File: src/rtl/count_seq_checker_sat_counter.sv
// Up-counter that sticks at all-ones; clr has priority over inc.
module sat_counter #(
  parameter int W = 4
) (
  input  logic         clk,
  input  logic         rst,
  input  logic         clr,
  input  logic         inc,
  output logic [W-1:0] q
);

  function automatic logic [W-1:0] sat_inc(input logic [W-1:0] v);
    return (&v) ? v : v + W'(1);
  endfunction

  always_ff @(posedge clk) begin
    if (rst) begin
      q <= '0;
    end else if (clr) begin
      q <= '0;
    end else if (inc) begin
      q <= sat_inc(q);
    end
  end

endmodule

File: config.mk
export PLATFORM = ihp-sg13g2
export DESIGN_NAME = sat_counter
export DESIGN_NICKNAME = d
export VERILOG_FILES = /design/src/rtl/count_seq_checker_sat_counter.sv
export SDC_FILE = /design/constraint.sdc
export NUM_CORES = 1
export LEC_CHECK = 0
export BUFFER_PORTS_ARGS = -buffer_cell sg13g2_buf_4
export CAP_MARGIN = 20
export CORE_AREA = 24 24 87 90
export CTS_BUF_LIST = sg13g2_buf_4 sg13g2_buf_8
export DETAILED_ROUTE_END_ITERATION = 10
export DIE_AREA = 0 0 111 114
export HOLD_SLACK_MARGIN = 0.15
export SETUP_SLACK_MARGIN = 0.5
export SLEW_MARGIN = 30
export SYNTH_ARGS = -nofsm -noshare
export SYNTH_HDL_FRONTEND = slang
export SYNTH_SLANG_ARGS = --single-unit
File: constraint.sdc
create_clock -name clk -period 0.95 [get_ports clk]
set_clock_uncertainty 0.05 [all_clocks]
set_input_delay 0.095 -clock clk [delete_from_list [all_inputs] [get_ports clk]]
set_output_delay 0.095 -clock clk [all_outputs]
set_load 0.1 [all_outputs]
File: ihp-sg13g2_excerpts/config.mk
# From ihp-sg13g2/config.mk (excerpt)
# The design's config.mk overrides what is set with ?=.
export DONT_USE_CELLS += \
sg13g2_lgcp_1 \
sg13g2_sighold \
sg13g2_slgcp_1 \
sg13g2_dfrbp_2
export IO_PLACER_V ?= Metal2
export IO_PLACER_H ?= Metal3
export MIN_ROUTING_LAYER    ?= Metal2
export MAX_ROUTING_LAYER    ?= Metal5
File: ihp-sg13g2_excerpts/tech.lef
# From ihp-sg13g2/lef/sg13g2_tech.lef (excerpt)
LAYER Metal2
  TYPE ROUTING ;
  DIRECTION VERTICAL ;
  PITCH 0.48 ;
  WIDTH 0.20 ;
END Metal2
LAYER Metal3
  TYPE ROUTING ;
  DIRECTION HORIZONTAL ;
  PITCH 0.42 ;
  WIDTH 0.20 ;
END Metal3
LAYER Metal4
  TYPE ROUTING ;
  DIRECTION VERTICAL ;
  PITCH 0.48 ;
  WIDTH 0.20 ;
END Metal4
LAYER Metal5
  TYPE ROUTING ;
  DIRECTION HORIZONTAL ;
  PITCH 0.42 ;
  WIDTH 0.20 ;
END Metal5
# From ihp-sg13g2/lef/sg13g2_stdcell.lef (excerpt)
SITE CoreSite
  CLASS CORE ;
  SIZE 0.48 BY 3.78 ;
END CoreSite
File: ihp-sg13g2_excerpts/setRC.tcl
# From ihp-sg13g2/setRC.tcl (excerpt)
# kohm/um and pF/um, for estimates until the routed wires are extracted.
set_layer_rc -layer Metal2 -resistance 2.53519E-03 -capacitance 1.69121E-04
set_layer_rc -layer Metal3 -resistance 1.54329E-03 -capacitance 1.82832E-04
set_layer_rc -layer Metal4 -resistance 6.31424E-04 -capacitance 1.66454E-04
set_layer_rc -layer Metal5 -resistance 6.84051E-04 -capacitance 8.57431E-05
set_wire_rc -signal -resistance 2.07259E-03 -capacitance 1.73072E-04
set_wire_rc -clock -resistance 2.48603E-03 -capacitance 1.44812E-04
File: ihp-sg13g2_excerpts/cells.lib
/* An excerpt, not the whole library; the values are those that the flow read. It holds, for a
   selection of cell families, the type with the most total area after synthesis (run 1). Some cells
   of the worst setup path after layout (run 1) are included. Some of that path's arcs have their
   delay table, in full. Further tables are examples, with their first few index points only. Other
   cells, attributes and tables are omitted. */
/* ihp-sg13g2/lib/sg13g2_stdcell_typ_1p20V_25C.lib */
library (sg13g2_stdcell_typ_1p20V_25C) {
  delay_model : table_lookup;
  capacitive_load_unit (1,pf);
  leakage_power_unit : "1pW";
  time_unit : "1ns";
  voltage_unit : "1V";
  nom_temperature : 25;
  nom_voltage : 1.2;
  operating_conditions (sg13g2_stdcell_typ_1p20V_25C) {
    process : 1;
    temperature : 25;
    voltage : 1.2;
  }
  power_lut_template (POWER_7x7ds1) {
    variable_1 : input_transition_time;
    variable_2 : total_output_net_capacitance;
  }
  lu_table_template (TIMING_DELAY_7x7ds1) {
    variable_1 : input_net_transition;
    variable_2 : total_output_net_capacitance;
  }
  power_lut_template (passive_POWER_7x1ds1) {
    variable_1 : input_transition_time;
  }
  cell (sg13g2_a21oi_1) {
    area : 9.072;
    cell_leakage_power : 114.477;
    pin (Y) {
      direction : "output";
      function : "!((A1*A2)+B1)";
    }
    pin (A1) {
      direction : "input";
      capacitance : 0.00301392;
    }
    pin (A2) {
      direction : "input";
      capacitance : 0.00304949;
    }
    pin (B1) {
      direction : "input";
      capacitance : 0.00287829;
    }
  }
  cell (sg13g2_and2_2) {
    area : 10.8864;
    pin (X) {
      direction : "output";
      function : "(A*B)";
      timing () {
        related_pin : "B";
        timing_sense : positive_unate;
        timing_type : combinational;
        cell_rise (TIMING_DELAY_7x7ds1) {
          index_1 ("0.0186, 0.0966, 0.174, 0.3294, 0.6408, 1.263, 2.5074");
          index_2 ("0.001, 0.0468, 0.078, 0.1296, 0.216, 0.36, 0.6");
          values ( \
            "0.0863817, 0.164218, 0.208246, 0.280281, 0.400073, 0.599395, 0.931629", \
            "0.119986, 0.198528, 0.24261, 0.314469, 0.434329, 0.633674, 0.965843", \
            "0.144608, 0.224905, 0.269037, 0.341002, 0.460875, 0.660283, 0.993076", \
            "0.181627, 0.265615, 0.309697, 0.381248, 0.500942, 0.700111, 1.03208", \
            "0.235511, 0.327055, 0.370792, 0.442369, 0.561368, 0.760781, 1.09274", \
            "0.307934, 0.414085, 0.460001, 0.531162, 0.650285, 0.849322, 1.18049", \
            "0.403586, 0.532255, 0.582371, 0.656539, 0.775702, 0.97391, 1.30546" \
          );
        }
      }
    }
    pin (A) {
      direction : "input";
      capacitance : 0.00253864;
    }
    pin (B) {
      direction : "input";
      capacitance : 0.00255322;
    }
  }
  cell (sg13g2_dfrbpq_1) {
    area : 48.9888;
    cell_leakage_power : 510.516;
    pin (Q) {
      direction : "output";
      function : "IQ";
    }
    pin (CLK) {
      direction : "input";
      capacitance : 0.00276968;
      internal_power () {
        rise_power (passive_POWER_7x1ds1) {
          index_1 ("0.0186, 0.0966");
          values ( \
            "0.0110468, 0.0106605" \
          );
        }
      }
    }
    pin (D) {
      direction : "input";
      capacitance : 0.00141962;
    }
    pin (RESET_B) {
      direction : "input";
      capacitance : 0.00508666;
    }
    ff (IQ,IQN) {
      clear : "RESET_B'";
      clocked_on : "CLK";
      next_state : "D";
    }
  }
  cell (sg13g2_nand3_1) {
    area : 9.072;
    cell_leakage_power : 87.1848;
    pin (Y) {
      direction : "output";
      function : "!(A*B*C)";
      timing () {
        related_pin : "A";
        timing_sense : negative_unate;
        timing_type : combinational;
        cell_fall (TIMING_DELAY_7x7ds1) {
          index_1 ("0.0186, 0.0966, 0.174, 0.3294, 0.6408, 1.263, 2.5074");
          index_2 ("0.001, 0.0234, 0.039, 0.0648, 0.108, 0.18, 0.3");
          values ( \
            "0.0439296, 0.180243, 0.273306, 0.426913, 0.684112, 1.11264, 1.82685", \
            "0.0694206, 0.217081, 0.310674, 0.464647, 0.722055, 1.15111, 1.86538", \
            "0.0856332, 0.252329, 0.347774, 0.502035, 0.759518, 1.18809, 1.90242", \
            "0.108146, 0.311207, 0.416124, 0.575859, 0.834069, 1.2623, 1.97746", \
            "0.140848, 0.401689, 0.527262, 0.708536, 0.98259, 1.41476, 2.12781", \
            "0.187646, 0.531913, 0.692326, 0.915855, 1.23504, 1.70455, 2.43509", \
            "0.254861, 0.712685, 0.926169, 1.21319, 1.61689, 2.17871, 2.99382" \
          );
        }
      }
    }
    pin (A) {
      direction : "input";
      capacitance : 0.00287977;
    }
    pin (B) {
      direction : "input";
      capacitance : 0.00300949;
    }
    pin (C) {
      direction : "input";
      capacitance : 0.00297917;
    }
  }
  cell (sg13g2_nor2b_1) {
    area : 9.072;
    cell_leakage_power : 130.258;
    pin (Y) {
      direction : "output";
      function : "!(A+!B_N)";
      timing () {
        related_pin : "B_N";
        timing_sense : positive_unate;
        timing_type : combinational;
        cell_fall (TIMING_DELAY_7x7ds1) {
          index_1 ("0.0186, 0.0966, 0.174, 0.3294, 0.6408, 1.263, 2.5074");
          index_2 ("0.001, 0.0234, 0.039, 0.0648, 0.108, 0.18, 0.3");
          values ( \
            "0.0589287, 0.112919, 0.147915, 0.205441, 0.3015, 0.46138, 0.72774", \
            "0.0923238, 0.147495, 0.182569, 0.240117, 0.336242, 0.49602, 0.762228", \
            "0.113054, 0.169206, 0.204346, 0.261917, 0.358008, 0.517771, 0.78403", \
            "0.141796, 0.200574, 0.23575, 0.293502, 0.38953, 0.549345, 0.81555", \
            "0.180153, 0.243676, 0.279303, 0.336598, 0.432651, 0.592597, 0.858562", \
            "0.227179, 0.300972, 0.337455, 0.394904, 0.490573, 0.650177, 0.915576", \
            "0.280666, 0.371576, 0.412031, 0.471462, 0.567971, 0.728887, 0.994759" \
          );
        }
      }
    }
    pin (A) {
      direction : "input";
      capacitance : 0.00292348;
    }
    pin (B_N) {
      direction : "input";
      capacitance : 0.00226593;
    }
  }
  cell (sg13g2_o21ai_1) {
    area : 9.072;
    cell_leakage_power : 126.64;
    pin (Y) {
      direction : "output";
      function : "!((A1+A2)*B1)";
      internal_power () {
        related_pin : "B1";
        rise_power (POWER_7x7ds1) {
          index_1 ("0.0186, 0.0966, 0.174");
          index_2 ("0.001, 0.0234, 0.039");
          values ( \
            "0.00172614, 0.00224959, 0.00224182", \
            "0.00156982, 0.00200902, 0.00204874", \
            "0.00172095, 0.00186158, 0.00200056" \
          );
        }
      }
    }
    pin (A1) {
      direction : "input";
      capacitance : 0.00337155;
    }
    pin (A2) {
      direction : "input";
      capacitance : 0.0033406;
    }
    pin (B1) {
      direction : "input";
      capacitance : 0.00320963;
    }
  }
}
### Cells and area after synthesis (run 1), for the excerpt's cell types

Instances and area:

| cell | count | total area (um^2) |
|---|---|---|
| dfrbpq_1 | 4 | 196.0 |
| o21ai_1 | 4 | 36.3 |
| nand3_1 | 3 | 27.2 |
| a21oi_1 | 2 | 18.1 |
| nor2b_1 | 2 | 18.1 |
| and2_2 | 1 | 10.9 |
| other types (5) | 6 | 47.2 |
| total | 22 | 353.8 |

### Slew, load and delay along the final worst setup path (run 1)

With extracted wires. A load is pins plus wire; the timer also models wire resistance, so a delay can differ from the table's value at that load.

| start of the path | value |
|---|---|
| path type | register to register |
| clock arrival at the launching flip-flop | 0.1553 ns |

Arc by arc:

| cell | pins | edge in and out | wire delay to the input (ns) | input transition (ns) | output load (pF) | arc delay (ns) | arrival at the output (ns) |
|---|---|---|---|---|---|---|---|
| dfrbpq_2 | CLK to Q | rise to rise | 0.0000 | 0.0270 | 0.0202 | 0.2016 | 0.3569 |
| and2_2 | B to X | rise to rise | 0.0001 | 0.0532 | 0.0224 | 0.1377 | 0.4947 |
| nand3_1 | A to Y | rise to fall | 0.0002 | 0.0615 | 0.0032 | 0.0720 | 0.5669 |
| nor2b_1 | B_N to Y | fall to fall | 0.0000 | 0.0576 | 0.0021 | 0.0782 | 0.6452 |

| end of the path | value |
|---|---|
| data arrival time | 0.6452 ns |
| required time | 0.9415 ns |
| path slack | 0.2963 ns |

==> results by stage, run 1 <==
Clock tree:
- Counting along the longest clock path gives a buffer depth of 2.
- TritonCTS built the clock tree.
- Buffers inserted during clock tree synthesis total 3.
- The deepest level of the CTS H-tree is 1.
- Clock-pin slew was measured on the worst setup and hold paths at 0.03 ns.
- The tree built by TritonCTS fans out to 4 sinks.
- The insertion delay of the later-clocked pin in the worst-skew pair is 0.16 ns.
- In this run the clock root is driven by a buf_4.

Setup path:
- For this run, the slowest stage of the critical path takes 0.20 ns.
- Counting cells, the worst reg-to-reg path comes to 3.
- The signal on the critical path passes through and2_2 -> nand3_1 -> nor2b_1.
- The critical path in this run is classified as register to register.
- The capture point of the worst reg-to-reg path is q[1].
- For flop-to-flop paths, the worst setup slack is 0.30 ns.
- STA puts the critical path data arrival time at 0.65 ns.
- STA classifies the critical path startpoint as a register.
- The worst setup path is captured at a register.
- The endpoint required time on the critical path is 0.94 ns.
- The slowest cell on the critical path is dfrbpq_2.
- The launching point of the worst reg2reg path is q[0].
- The highest fanout seen on the critical path is 4.

Floorplan:
- 8 I/O pins were placed.
- The die covers 12700 um^2.
- The core area is 3800 um^2.
- After floorplanning, the core was divided into 16 placement rows.
- The overall die height is 114 um.
- The floorplan step set the die width to 111 um.
- Once the floorplan was initialized, standard cells occupied 9.30% of the core.
- The tap cell count is 0.

Route:
- The number of nets with antenna violations after detailed routing is 0.
- The routed layout has 192 vias.
- The wire length per cell is 22.2 um.
- The detailed-router iteration count before antenna repair is 4.
- After detailed routing, the number of vias per cell comes to 4.80.
- The remaining routing DRC violations is 0.
- The detailed-route wire length is 888 um.
- The detailed router finished its first iteration with 25 violations.

Timing:
- The final hold slack is 0.0940 ns.
- The number of hold-slack violations in the final timing report is 0.
- The shortest clock period the worst path allows after layout is 0.654 ns.
- The number of setup violations in the final report is 0.
- The worst pin sits at a relative slew slack of 95.7%.
- Setup repair after global routing could not meet its margin everywhere.
- The fmax is 1530 MHz.
- The fraction of the cycle the final worst path needs is 68.8%.
- The max-fanout violation count was 0.
- The final-report max-slew violation count came to 0.
- The transition at the pin with the smallest max-transition slack is 0.107 ns.
- Summed over all failing endpoints, the final setup total negative slack is 0 ns.
- The minimum setup slack in the final design is 0.296 ns.

Global routing:
- The via count of the first global-routing pass is 192.
- The number of antenna violations at the first check in global routing is 0.
- Entering global routing, the biggest net connects 6 pins.
- Global routing consumed, over all layers together, 1.08% of the routing resources.
- The wire length of the first global-routing pass is 1.25 mm.
- Summed over all layers, the global routing overflow is 0.

Layout:
- The post-layout instance count excluding filler cells is 40.
- The number of nets in the layout is 46.
- The largest registers in the layout are q x4.
- The fraction of layout cells with a size suffix above 1 is 50.0%.
- The register with the most flip-flops in the layout has 4 of them.
- The multi-input gate area in the final layout is 161 um^2.
- The register area is 203 um^2.
- The area growth from synthesis to layout is 80.5%.
- The layout has 286 filler cells.
- The repair_antennas step left the layout with diodes totalling 0.
- The top register by number of flip-flops is q.

Power and ir drop:
- The peak ir drop on the vdd network is 0.00228 V.
- The total power divided by cell area is 672 nW/um^2.
- The total power after layout is 429 uW.
- In this run the static leakage power is 0.202 uW.

Placement:
- The count of input and output buffers is 7.
- The minimum setup slack after placement is 0.315 ns.
- The congestion estimate from routability-driven global placement came to 0.477.
- The number of cells after detailed placement is 32.

Worst hold path:
- The path with the worst hold slack has its endpoint at q[2].
- The number of instances on the worst hold path is 3.
- The tightest min-delay check is of the input pin to register type.
- In this run the most critical hold path is launched from inc.

Yosys:
- In this run the cell area of the synthesized design comes to 354 um^2.
- Counting flops and latches in the post-synthesis netlist gives 4.
- Counting distinct cell types in the post-synthesis netlist gives 11.
- The sequential area share after synthesis is 55.4%.
- The total of warnings raised by yosys is 1.
- The average cell area after synthesis is 16.1 um^2.
- The post-synthesis instance total is 22.

Run status:
- The run finished with clean final reports.

Flow run:
- The max-cap check violation count is 0.
## kinds of logic after synthesis
logic type      count (synthesis)  synth area share, %
compound gates                  6                 15.4
other cells                     1                 2.05
flops                           4                 55.4
simple gates                   10                 25.6
buf+inv                         1                 1.54
## metrics by stage
step	cell area [um^2]	utilization [%]
finish	639	16.8
global route	639	16.8
CTS	622	16.4
detailed placement	484	12.7
global placement	484	12.7
floorplan	383	-
## synthesized netlist by cell type (all sizes together)
cell type / instances / area, um^2
tiehi: 1 / 7.26
dfrbpq: 4 / 196
a21oi: 2 / 18.1
nor2b: 2 / 18.1
nor2: 1 / 10.9
nand2: 2 / 14.5
inv: 1 / 5.44
nand3: 3 / 27.2
o21ai: 4 / 36.3
and2: 2 / 20.0
## power breakdown
group | total (uW) | internal [uW] | switching, uW
Combinational | 33.1 | 14.9 | 18.3
Sequential | 235 | 233 | 1.94
Clock | 161 | 115 | 46.7
## worst max path at each step
stage	from	to	slack (ns)	cells after the start
3_5_place_dp	q[0]	q[1]	0.31	3
4_1_cts	q[0]	q[1]	0.32	3
3_3_place_gp	q[0]	q[1]	0.33	3
5_1_grt	q[2]	q[3]	0.26	3
2_1_floorplan	q[0]	q[1]	0.13	3
6_report	q[0]	q[1]	0.30	3
## critical path: cells and delay by family, from the launching register on
| kind | cells | cell delay [ns] |
|---|---|---|
| DFF | 1 | 0.20 |
| and+or+nand+nor | 3 | 0.29 |
## layout make-up
type	instances	share of cell area, %
sequential	4	31.8
inverter	1	0.852
clock buffer	3	6.82
multi-input combinational	16	25.3
timing repair buffer	12	30.7
tie	4	4.55
## cells in the final DEF, fill, tap and decap left out, drive strengths merged
cell / instances
buf: 15
o21ai: 4
dfrbpq: 4
tiehi: 4
nand3: 3
and2: 2
a21oi: 2
nor2b: 2
nand2: 2
nor2: 1
inv: 1
## routing by layer
| layer | global-route usage [%] | wire length, um | vias to the layer above | share of wire (%) |
|---|---|---|---|---|
| Metal1 | - | - | 110 | - |
| Metal2 | 2.31 | 483 | 78 | 54 |
| Metal3 | 2.05 | 386 | 4 | 43 |
| Metal4 | 0 | 18 | 0 | 2.0 |
| Metal5 | 0 | 0 | - | 0 |
## what timing repair did
item	4_1_cts	5_1_grt
endpoints found under the setup margin	8	8
hold endpoints to repair	4	4
setup buffers	5	0
cloned	0	0
gates resized for setup	5	4
pin swaps	6	3
Power figures use the tool's default switching activity.
==> run 2, diff against run 1 <==
--- a/config.mk
+++ b/config.mk
@@ -5,6 +5,7 @@
 export SDC_FILE = /design/constraint.sdc
 export NUM_CORES = 1
 export LEC_CHECK = 0
+export ABC_AREA = 1
 export BUFFER_PORTS_ARGS = -buffer_cell sg13g2_buf_4
 export CAP_MARGIN = 20
 export CORE_AREA = 24 24 87 90
==> constraint.sdc (replaced) <==
create_clock -name clk -period 0.8 [get_ports clk]
set_clock_uncertainty 0.05 [all_clocks]
set_input_delay 0.08 -clock clk [delete_from_list [all_inputs] [get_ports clk]]
set_output_delay 0.08 -clock clk [all_outputs]
set_load 0.1 [all_outputs]
==> results by stage, run 2 <==
Setup path:
- The critical path goes through buf_1 -> nor2b_2 -> nand2_2 -> nand3_1 -> a21oi_1.
- In this run the critical register-to-register path is captured at q[1].
- The worst setup path is captured at a register.
- For the worst setup path, the data required time is 0.78 ns.
- Of all nets on the critical path, the largest fanout is 5.
- The critical path in this run is classified as register to register.
- The number of cells on the worst reg-to-reg path is 5.
- The setup slack on the worst flop-to-flop path is 0.06 ns.
- The launching point of the worst reg2reg path is q[2].
- Data on the critical path arrives at its endpoint at 0.72 ns.
- The slowest cell on the critical path is dfrbpq_2.
- The worst setup path is launched from a register.
- The maximum cell stage delay along the critical path is 0.21 ns.

Route:
- The remaining routing DRC violations is 0.
- In the routed layout, each cell is associated on average with a via count of 4.57.
- After detailed routing, the average wire length per cell comes to 21.9 um.
- The number of nets with antenna violations after detailed routing is 0.
- The detailed-routing wirelength on Metal2 is 804 um.
- The routed layout has 224 vias.
- After detailed routing, the Metal4 layer carries 0 um of wire.
- The number of violations reported at the end of detailed-routing iteration 0 is 13.
- The routed wire length on Metal3 is 269 um.
- The first detailed-routing pass took 2 iterations.
- The detailed-route wire length is 1.07 mm.

Timing:
- Measured against its own limit, the worst slew margin works out to 95.5%.
- After layout, the worst path uses 92.8% of the clock period.
- The number of hold-slack violations in the final timing report is 0.
- The final-report max-slew violation count was 0.
- Setup violations remaining at the end of the flow were counted as 0.
- After layout, the minimum clock period comes to 0.743 ns.
- The max-fanout violation count came to 0.
- Setup repair after global routing could not meet its margin everywhere.
- The transition at the pin with the smallest max-transition slack is 0.114 ns.
- The fmax is 1350 MHz.
- Once routing completed, OpenROAD measured the worst setup slack at 0.0573 ns.

Clock tree:
- In this run the clock root is driven by a buf_4.
- CTS built an H-tree with a depth of 1.
- The clock passes through at most 2 buffers.
- The register clock-pin slew on the reported worst setup and hold paths is 0.03 ns.
- The CTS tree is done.
- CTS saw 4 sinks.
- At the later pin of the worst-skew pair, clock insertion delay measures 0.15 ns.
- Counting the buffers created by CTS gives 3.

Yosys:
- The average instance in the mapped netlist occupies 14.3 um^2.
- The flop and latch count out of synthesis is 4.
- The library cell with the highest instance count after synthesis is nand3_1.
- The share of the Yosys chip area taken by registers is 48.9%.
- The commonest cells after synthesis are nand3_1 (5), a21oi_1 (4), dfrbpq_1 (4), inv_1 (4), nand2_1 (4).
- The synthesized design spends more area on one cell type than any other, namely dfrbpq_1.
- After synthesis the cells add up to 401 um^2.
- The post-synthesis instance total is 28.
- The number of different library cells in the post-synthesis netlist is 11.
- For this run, the leading register cell type out of synthesis is dfrbpq_1.
- The share of synthesized area in the top cell type comes to 48.9%.
- For this run, the number of Yosys warnings is 1.
- After synthesis, the cell types taking the most area are dfrbpq_1 (49%), nand3_1 (11%), a21oi_1 (9.0%), nand2_1 (7.2%), inv_1 (5.4%).

Power and ir drop:
- Summed over all nets, the switching power comes to 78.7 uW.
- The part of the power in combinational logic is 8.6%.
- The peak ir drop on the vdd network is 0.00180 V.
- The internal power of the cells is 431 uW.
- The part of the total power dissipated in sequential elements is 54.6%.
- The switching part of the total power is 15.4%.
- The total power divided by cell area is 670 nW/um^2.
- The clock group share of total power is 36.8%.
- The analysis attributes to cell leakage a power of 0.196 uW.

Layout:
- The number of inserted diodes is 0.
- The post-route netlist has 42.9% of its cells at a drive strength greater than 1.
- In the final layout, the registers with the most flip-flops are q x4.
- The top cell types in the final layout, fill and taps aside, are buf_4 (6), buf_1 (6), nand3_1 (5).
- The post-layout instance count excluding filler cells is 49.
- The number of flip-flops in the largest register is 4.
- Cells fill 20.0% of the core in the end.
- The top register by number of flip-flops is q.
- The summed area of non-filler cells in the final layout is 762 um^2.
- The layout has 276 filler cells.
- From synthesis to final layout, the design area changed by 90.0%.
- The number of nets in the layout is 55.

Global routing:
- Entering global routing, the biggest net connects 7 pins.
- The number of antenna violations at the first check in global routing is 0.
- The first global-routing pass estimated 1.50 mm of wire.
- The via count of the first global-routing pass came to 209.
- Summed over all layers, the global routing overflow is 0.
- The aggregate global-route resource usage is 1.30%.

Placement:
- Once placement finished, the instance area stood at 532 um^2.
- Port buffering added 7 buffers.
- At the end of routability-driven placement, the weighted congestion stood at 0.453.
- Including well taps, the total number of placed cells is 38.
- Before CTS, the worst setup slack after placement is 0.0635 ns.
- Detailed placement finished with a half-perimeter wire length of 807 um.

Run status:
- The run finished with clean final reports.

Floorplan:
- 8 I/O pins were placed.
- The die covers 12700 um^2.
- The number of core rows is 16.
- The overall die height is 114 um.
- The initial utilization of the core area, before any placement, comes to 10.5%.
- The die is 111 um wide.
- Across the placement rows, the number of tap cells is 0.
- The region available for standard cell placement spans 3800 um^2.

Flow run:
- The max-cap check violation count is 0.

Worst hold path:
- The number of instances on the worst hold path is 3.
- The path class of the lowest-slack min-delay path is input pin to register.
- For hold timing, the worst endpoint is q[3].
- The start point of the worst hold path is inc.
[run 2: worst max-delay path, delay by kind of cell (launching register included)]
kind | cells | cell delay [ns]
AOI/OAI and AO/OA | 1 | 0.06
and+or+nand+nor | 3 | 0.22
buffers and inverters | 1 | 0.08
DFF | 1 | 0.21
[run 2: kinds of logic (layout without fill, tap and decap cells)]
kind of cell | Yosys count | after routing | synth area share (%)
xor gates and xnor gates | 1 | 1 | 3.62
buffers and inverters | 4 | 22 | 5.43
and+or+nand+nor | 13 | 13 | 29.0
DFF | 4 | 4 | 48.9
other | 1 | 4 | 1.81
AOI/OAI and AO/OA | 5 | 5 | 11.3
[run 2: metrics by stage]
step | TNS [ns] | hold WS [ns] | total power (uW)
after floorplan | -0.0915 | 0.136 | 300
after global placement | 0 | 0.226 | 315
after detailed placement | 0 | 0.235 | 316
after CTS | 0 | 0.0739 | 506
after global routing | -0.0159 | 0.0763 | 531
final | 0 | 0.0739 | 510
[run 2: power groups by stage]
stage / registers, uW / clock network (uW) / logic, uW
floorplan: 290 / 0 / 10.3
global placement: 281 / 0 / 33.9
detailed placement: 281 / 0 / 35.2
CTS: 279 / 190 / 37.2
global route: 279 / 206 / 46.6
finish: 279 / 188 / 44.1
[run 2: area by class of cell]
type,instances,area [um^2],area share [%]
Clock buffer,3,43.5,5.71
Timing Repair Buffer,15,279,36.7
Multi-Input combinational cell,19,185,24.3
Tie cell,4,29.0,3.81
Inverter,4,21.8,2.86
Sequential cell,4,203,26.7
[run 2: per-layer routing]
metal | GRT usage [%] | part of all wire (%) | up-vias
Metal5 | 0 | 0 | -
Metal4 | 0 | 0 | 0
Metal3 | 1.48 | 25 | 0
Metal2 | 4.09 | 75 | 92
Metal1 | - | - | 132
[run 2: repair_timing]
action,4_1_cts,5_1_grt
pin swaps,1,0
resized for setup,2,10
hold endpoints to repair,4,4
setup buffers,3,5
endpoints found under the setup margin,8,8
[run 2: worst max path at each step]
stage                     startpoint  endpoint  slack (ns)
after global placement          q[0]      q[1]        0.09
after global routing            q[0]      q[1]       -0.02
after floorplan                 q[1]      q[0]       -0.05
after detailed placement        q[0]      q[1]        0.06
final                           q[2]      q[1]        0.06
after CTS                       q[0]      q[1]        0.08
==> run 3, diff against run 2 <==
--- a/config.mk
+++ b/config.mk
@@ -12,6 +12,7 @@
 export CTS_BUF_LIST = sg13g2_buf_4 sg13g2_buf_8
 export DETAILED_ROUTE_END_ITERATION = 10
 export DIE_AREA = 0 0 111 114
+export GPL_TIMING_DRIVEN = 0
 export HOLD_SLACK_MARGIN = 0.15
 export SETUP_SLACK_MARGIN = 0.5
 export SLEW_MARGIN = 30
==> constraint.sdc (replaced) <==
create_clock -name clk -period 0.9 [get_ports clk]
set_clock_uncertainty 0.05 [all_clocks]
set_input_delay 0.045 -clock clk [delete_from_list [all_inputs] [get_ports clk]]
set_output_delay 0.045 -clock clk [all_outputs]
set_load 0.1 [all_outputs]
==> results by stage, run 3 (synthesis gave the netlist of run 2 again) <==
Layout:
- In the final design database the tool counted 54 nets.
- Compared with the post-synthesis result, the final layout area differs by 84.2%.
- In the final layout, the registers with the most flip-flops are q x4.
- The number of flip-flops in the largest register is 4.
- The top register by number of flip-flops is q.
- The library cells used most frequently in the layout, excluding fill and tap cells, are buf_4 (6), nand3_1 (5), buf_1 (5).
- The number of inserted diodes is 0.
- The final standard cell utilization of the core is 19.4%.
- The summed area of non-filler cells in the final layout is 738 um^2.
- Cells with a size suffix above 1 make up 47.9% of the layout.
- The library cell used most frequently in the layout, excluding fill and tap cells, is buf_4.

Global routing:
- The via count of the first global-routing pass is 237.
- The number of antenna violations at the first check in global routing is 0.
- The largest net degree at the start of global routing is 6.
- The residual overflow from global routing is 0.
- Global routing consumed, over all layers together, 1.31% of the routing resources.
- The first global-routing pass estimated 1.57 mm of wire.

Timing:
- Measured against its own limit, the worst slew margin works out to 96.3%.
- Setup repair after global routing could not meet its margin everywhere.
- Setup violations remaining at the end of the flow were counted as 0.
- In the final timing run, aggregate negative setup slack is 0 ns.
- The fmax is 1370 MHz.
- Counting I/O delays and the setup requirement, the final critical path takes 0.728 ns.
- At the pin with the least slew margin, the transition time is 0.0939 ns.
- The fraction of the cycle the final worst path needs is 80.8%.
- The max-fanout violation count is 0.
- The final-report max-slew violation count was 0.
- The number of hold-slack violations in the final timing report is 0.
- Hold timing on the final database bottoms out at a slack of 0.0326 ns.

Setup path:
- Measured in cells, the most critical reg-to-reg path has a length of 5.
- The critical path in this run is classified as register to register.
- Data on the critical path arrives at its endpoint at 0.71 ns.
- STA classifies the critical path endpoint as a register.
- The type of element launching the critical path is a register.
- The highest fanout seen on the critical path is 5.
- The endpoint required time on the critical path is 0.88 ns.

Placement:
- The final weighted congestion in routability-driven placement is 0.453.
- Once detailed placement completed, the half-perimeter wirelength came to 773 um.
- The placed instance area is 532 um^2.
- The count of input and output buffers is 7.

Route:
- The detailed-router iteration count before antenna repair is 4.
- The top layer reached by signal wires is Metal4.
- The routed wire length on Metal3 is 260 um.
- After detailed routing, the number of remaining DRC violations is 0.
- The detailed-routing wirelength on Metal2 is 764 um.
- Dividing the detail-routed wire length by the instance count gives 21.4 um.
- The number of vias after detailed routing is 234.
- For this block, the initial DRC count from the detailed router was 15.
- The total Metal4 wirelength after detailed routing is 5 um.
- The vias per cell is 4.88.
- Wires add up to 1.03 mm.
- The detail route stage leaves a number of antenna-violating nets equal to 0.

Power and ir drop:
- Summed over all cells, the static leakage comes to 0.197 uW.
- The worst-case IR drop observed on VDD is 0.00264 V.
- The total power divided by cell area is 614 nW/um^2.

Floorplan:
- From bottom edge to top edge, the die measures 114 um.
- The die footprint is 12700 um^2.
- During I/O placement, the number of pins put on the boundary was 8.
- The die is 111 um wide.
- The core area is 3800 um^2.
- The flow inserted 0 tap cells.
- The number of core rows is 16.
- The initial utilization of the core area, before any placement, comes to 10.5%.

Worst hold path:
- Counting instances, the worst hold path has a depth of 3.
- The path class of the lowest-slack min-delay path is input pin to register.

Clock tree:
- The clock reaches the later pin of the worst-skew pair after 0.15 ns.
- After clock tree synthesis, the clock-pin slew on the worst setup and hold paths is 0.03 ns.
- In this run the number of H-tree levels came out at 1.
- The number of buffers created by CTS is 3.
- The clock drives 4 sinks.
- Counting along the longest clock path gives a buffer depth of 2.
- The cell sitting at the root of the clock tree is a buf_4.
- The CTS tree is done.

Run status:
- The run finished with clean final reports.

Flow run:
- The max-cap check violation count is 0.
-- run 3: path summary, 6_finish.rpt --
kind	start	to	slack, ns
max reg2reg	q[0]	q[1]	0.17
max	q[0]	q[1]	0.17
min	inc	q[3]	0.03
min reg2reg	q[2]	q[2]	0.29
-- run 3: repair_timing --
item | 4_1_cts | 5_1_grt
setup buffers | 7 | 0
pin swaps | 3 | 2
setup endpoints to repair | 8 | 8
hold endpoints to repair | 4 | 4
gates resized for setup | 8 | 4
-- run 3: cell type report --
cell class	instances	area, um^2
fill	280	3060
clock buffer	3	43.5
sequential	4	203
inverter	4	23.6
tie	4	29.0
timing repair buffer	14	250
multi-input combinational	19	189
-- run 3: where the power goes --
part	switching, uW	internal, uW
Sequential	2.18	245
Clock	46.2	121
Combinational	21.6	17.3
-- run 3: stage by stage --
step / setup WS (ns) / instances / total power [uW]
final: 0.172 / 48 / 454
after global placement: 0.208 / 38 / 280
after global routing: 0.113 / 48 / 475
after detailed placement: 0.167 / 38 / 281
after CTS: 0.190 / 48 / 456
after floorplan: 0.0541 / 31 / 267
-- run 3: layer usage --
layer / track usage (%) / vias up
Metal5: 0 / -
Metal4: 0 / 0
Metal3: 1.59 / 2
Metal2: 3.97 / 102
Metal1: - / 130
-- run 3: critical path: stages (launching register included) --
cell and delay (ns):
dfrbpq_2 0.21, nand2_2 0.08, nor2b_2 0.09, nand2_2 0.07, nand3_1 0.05, a21oi_1 0.06
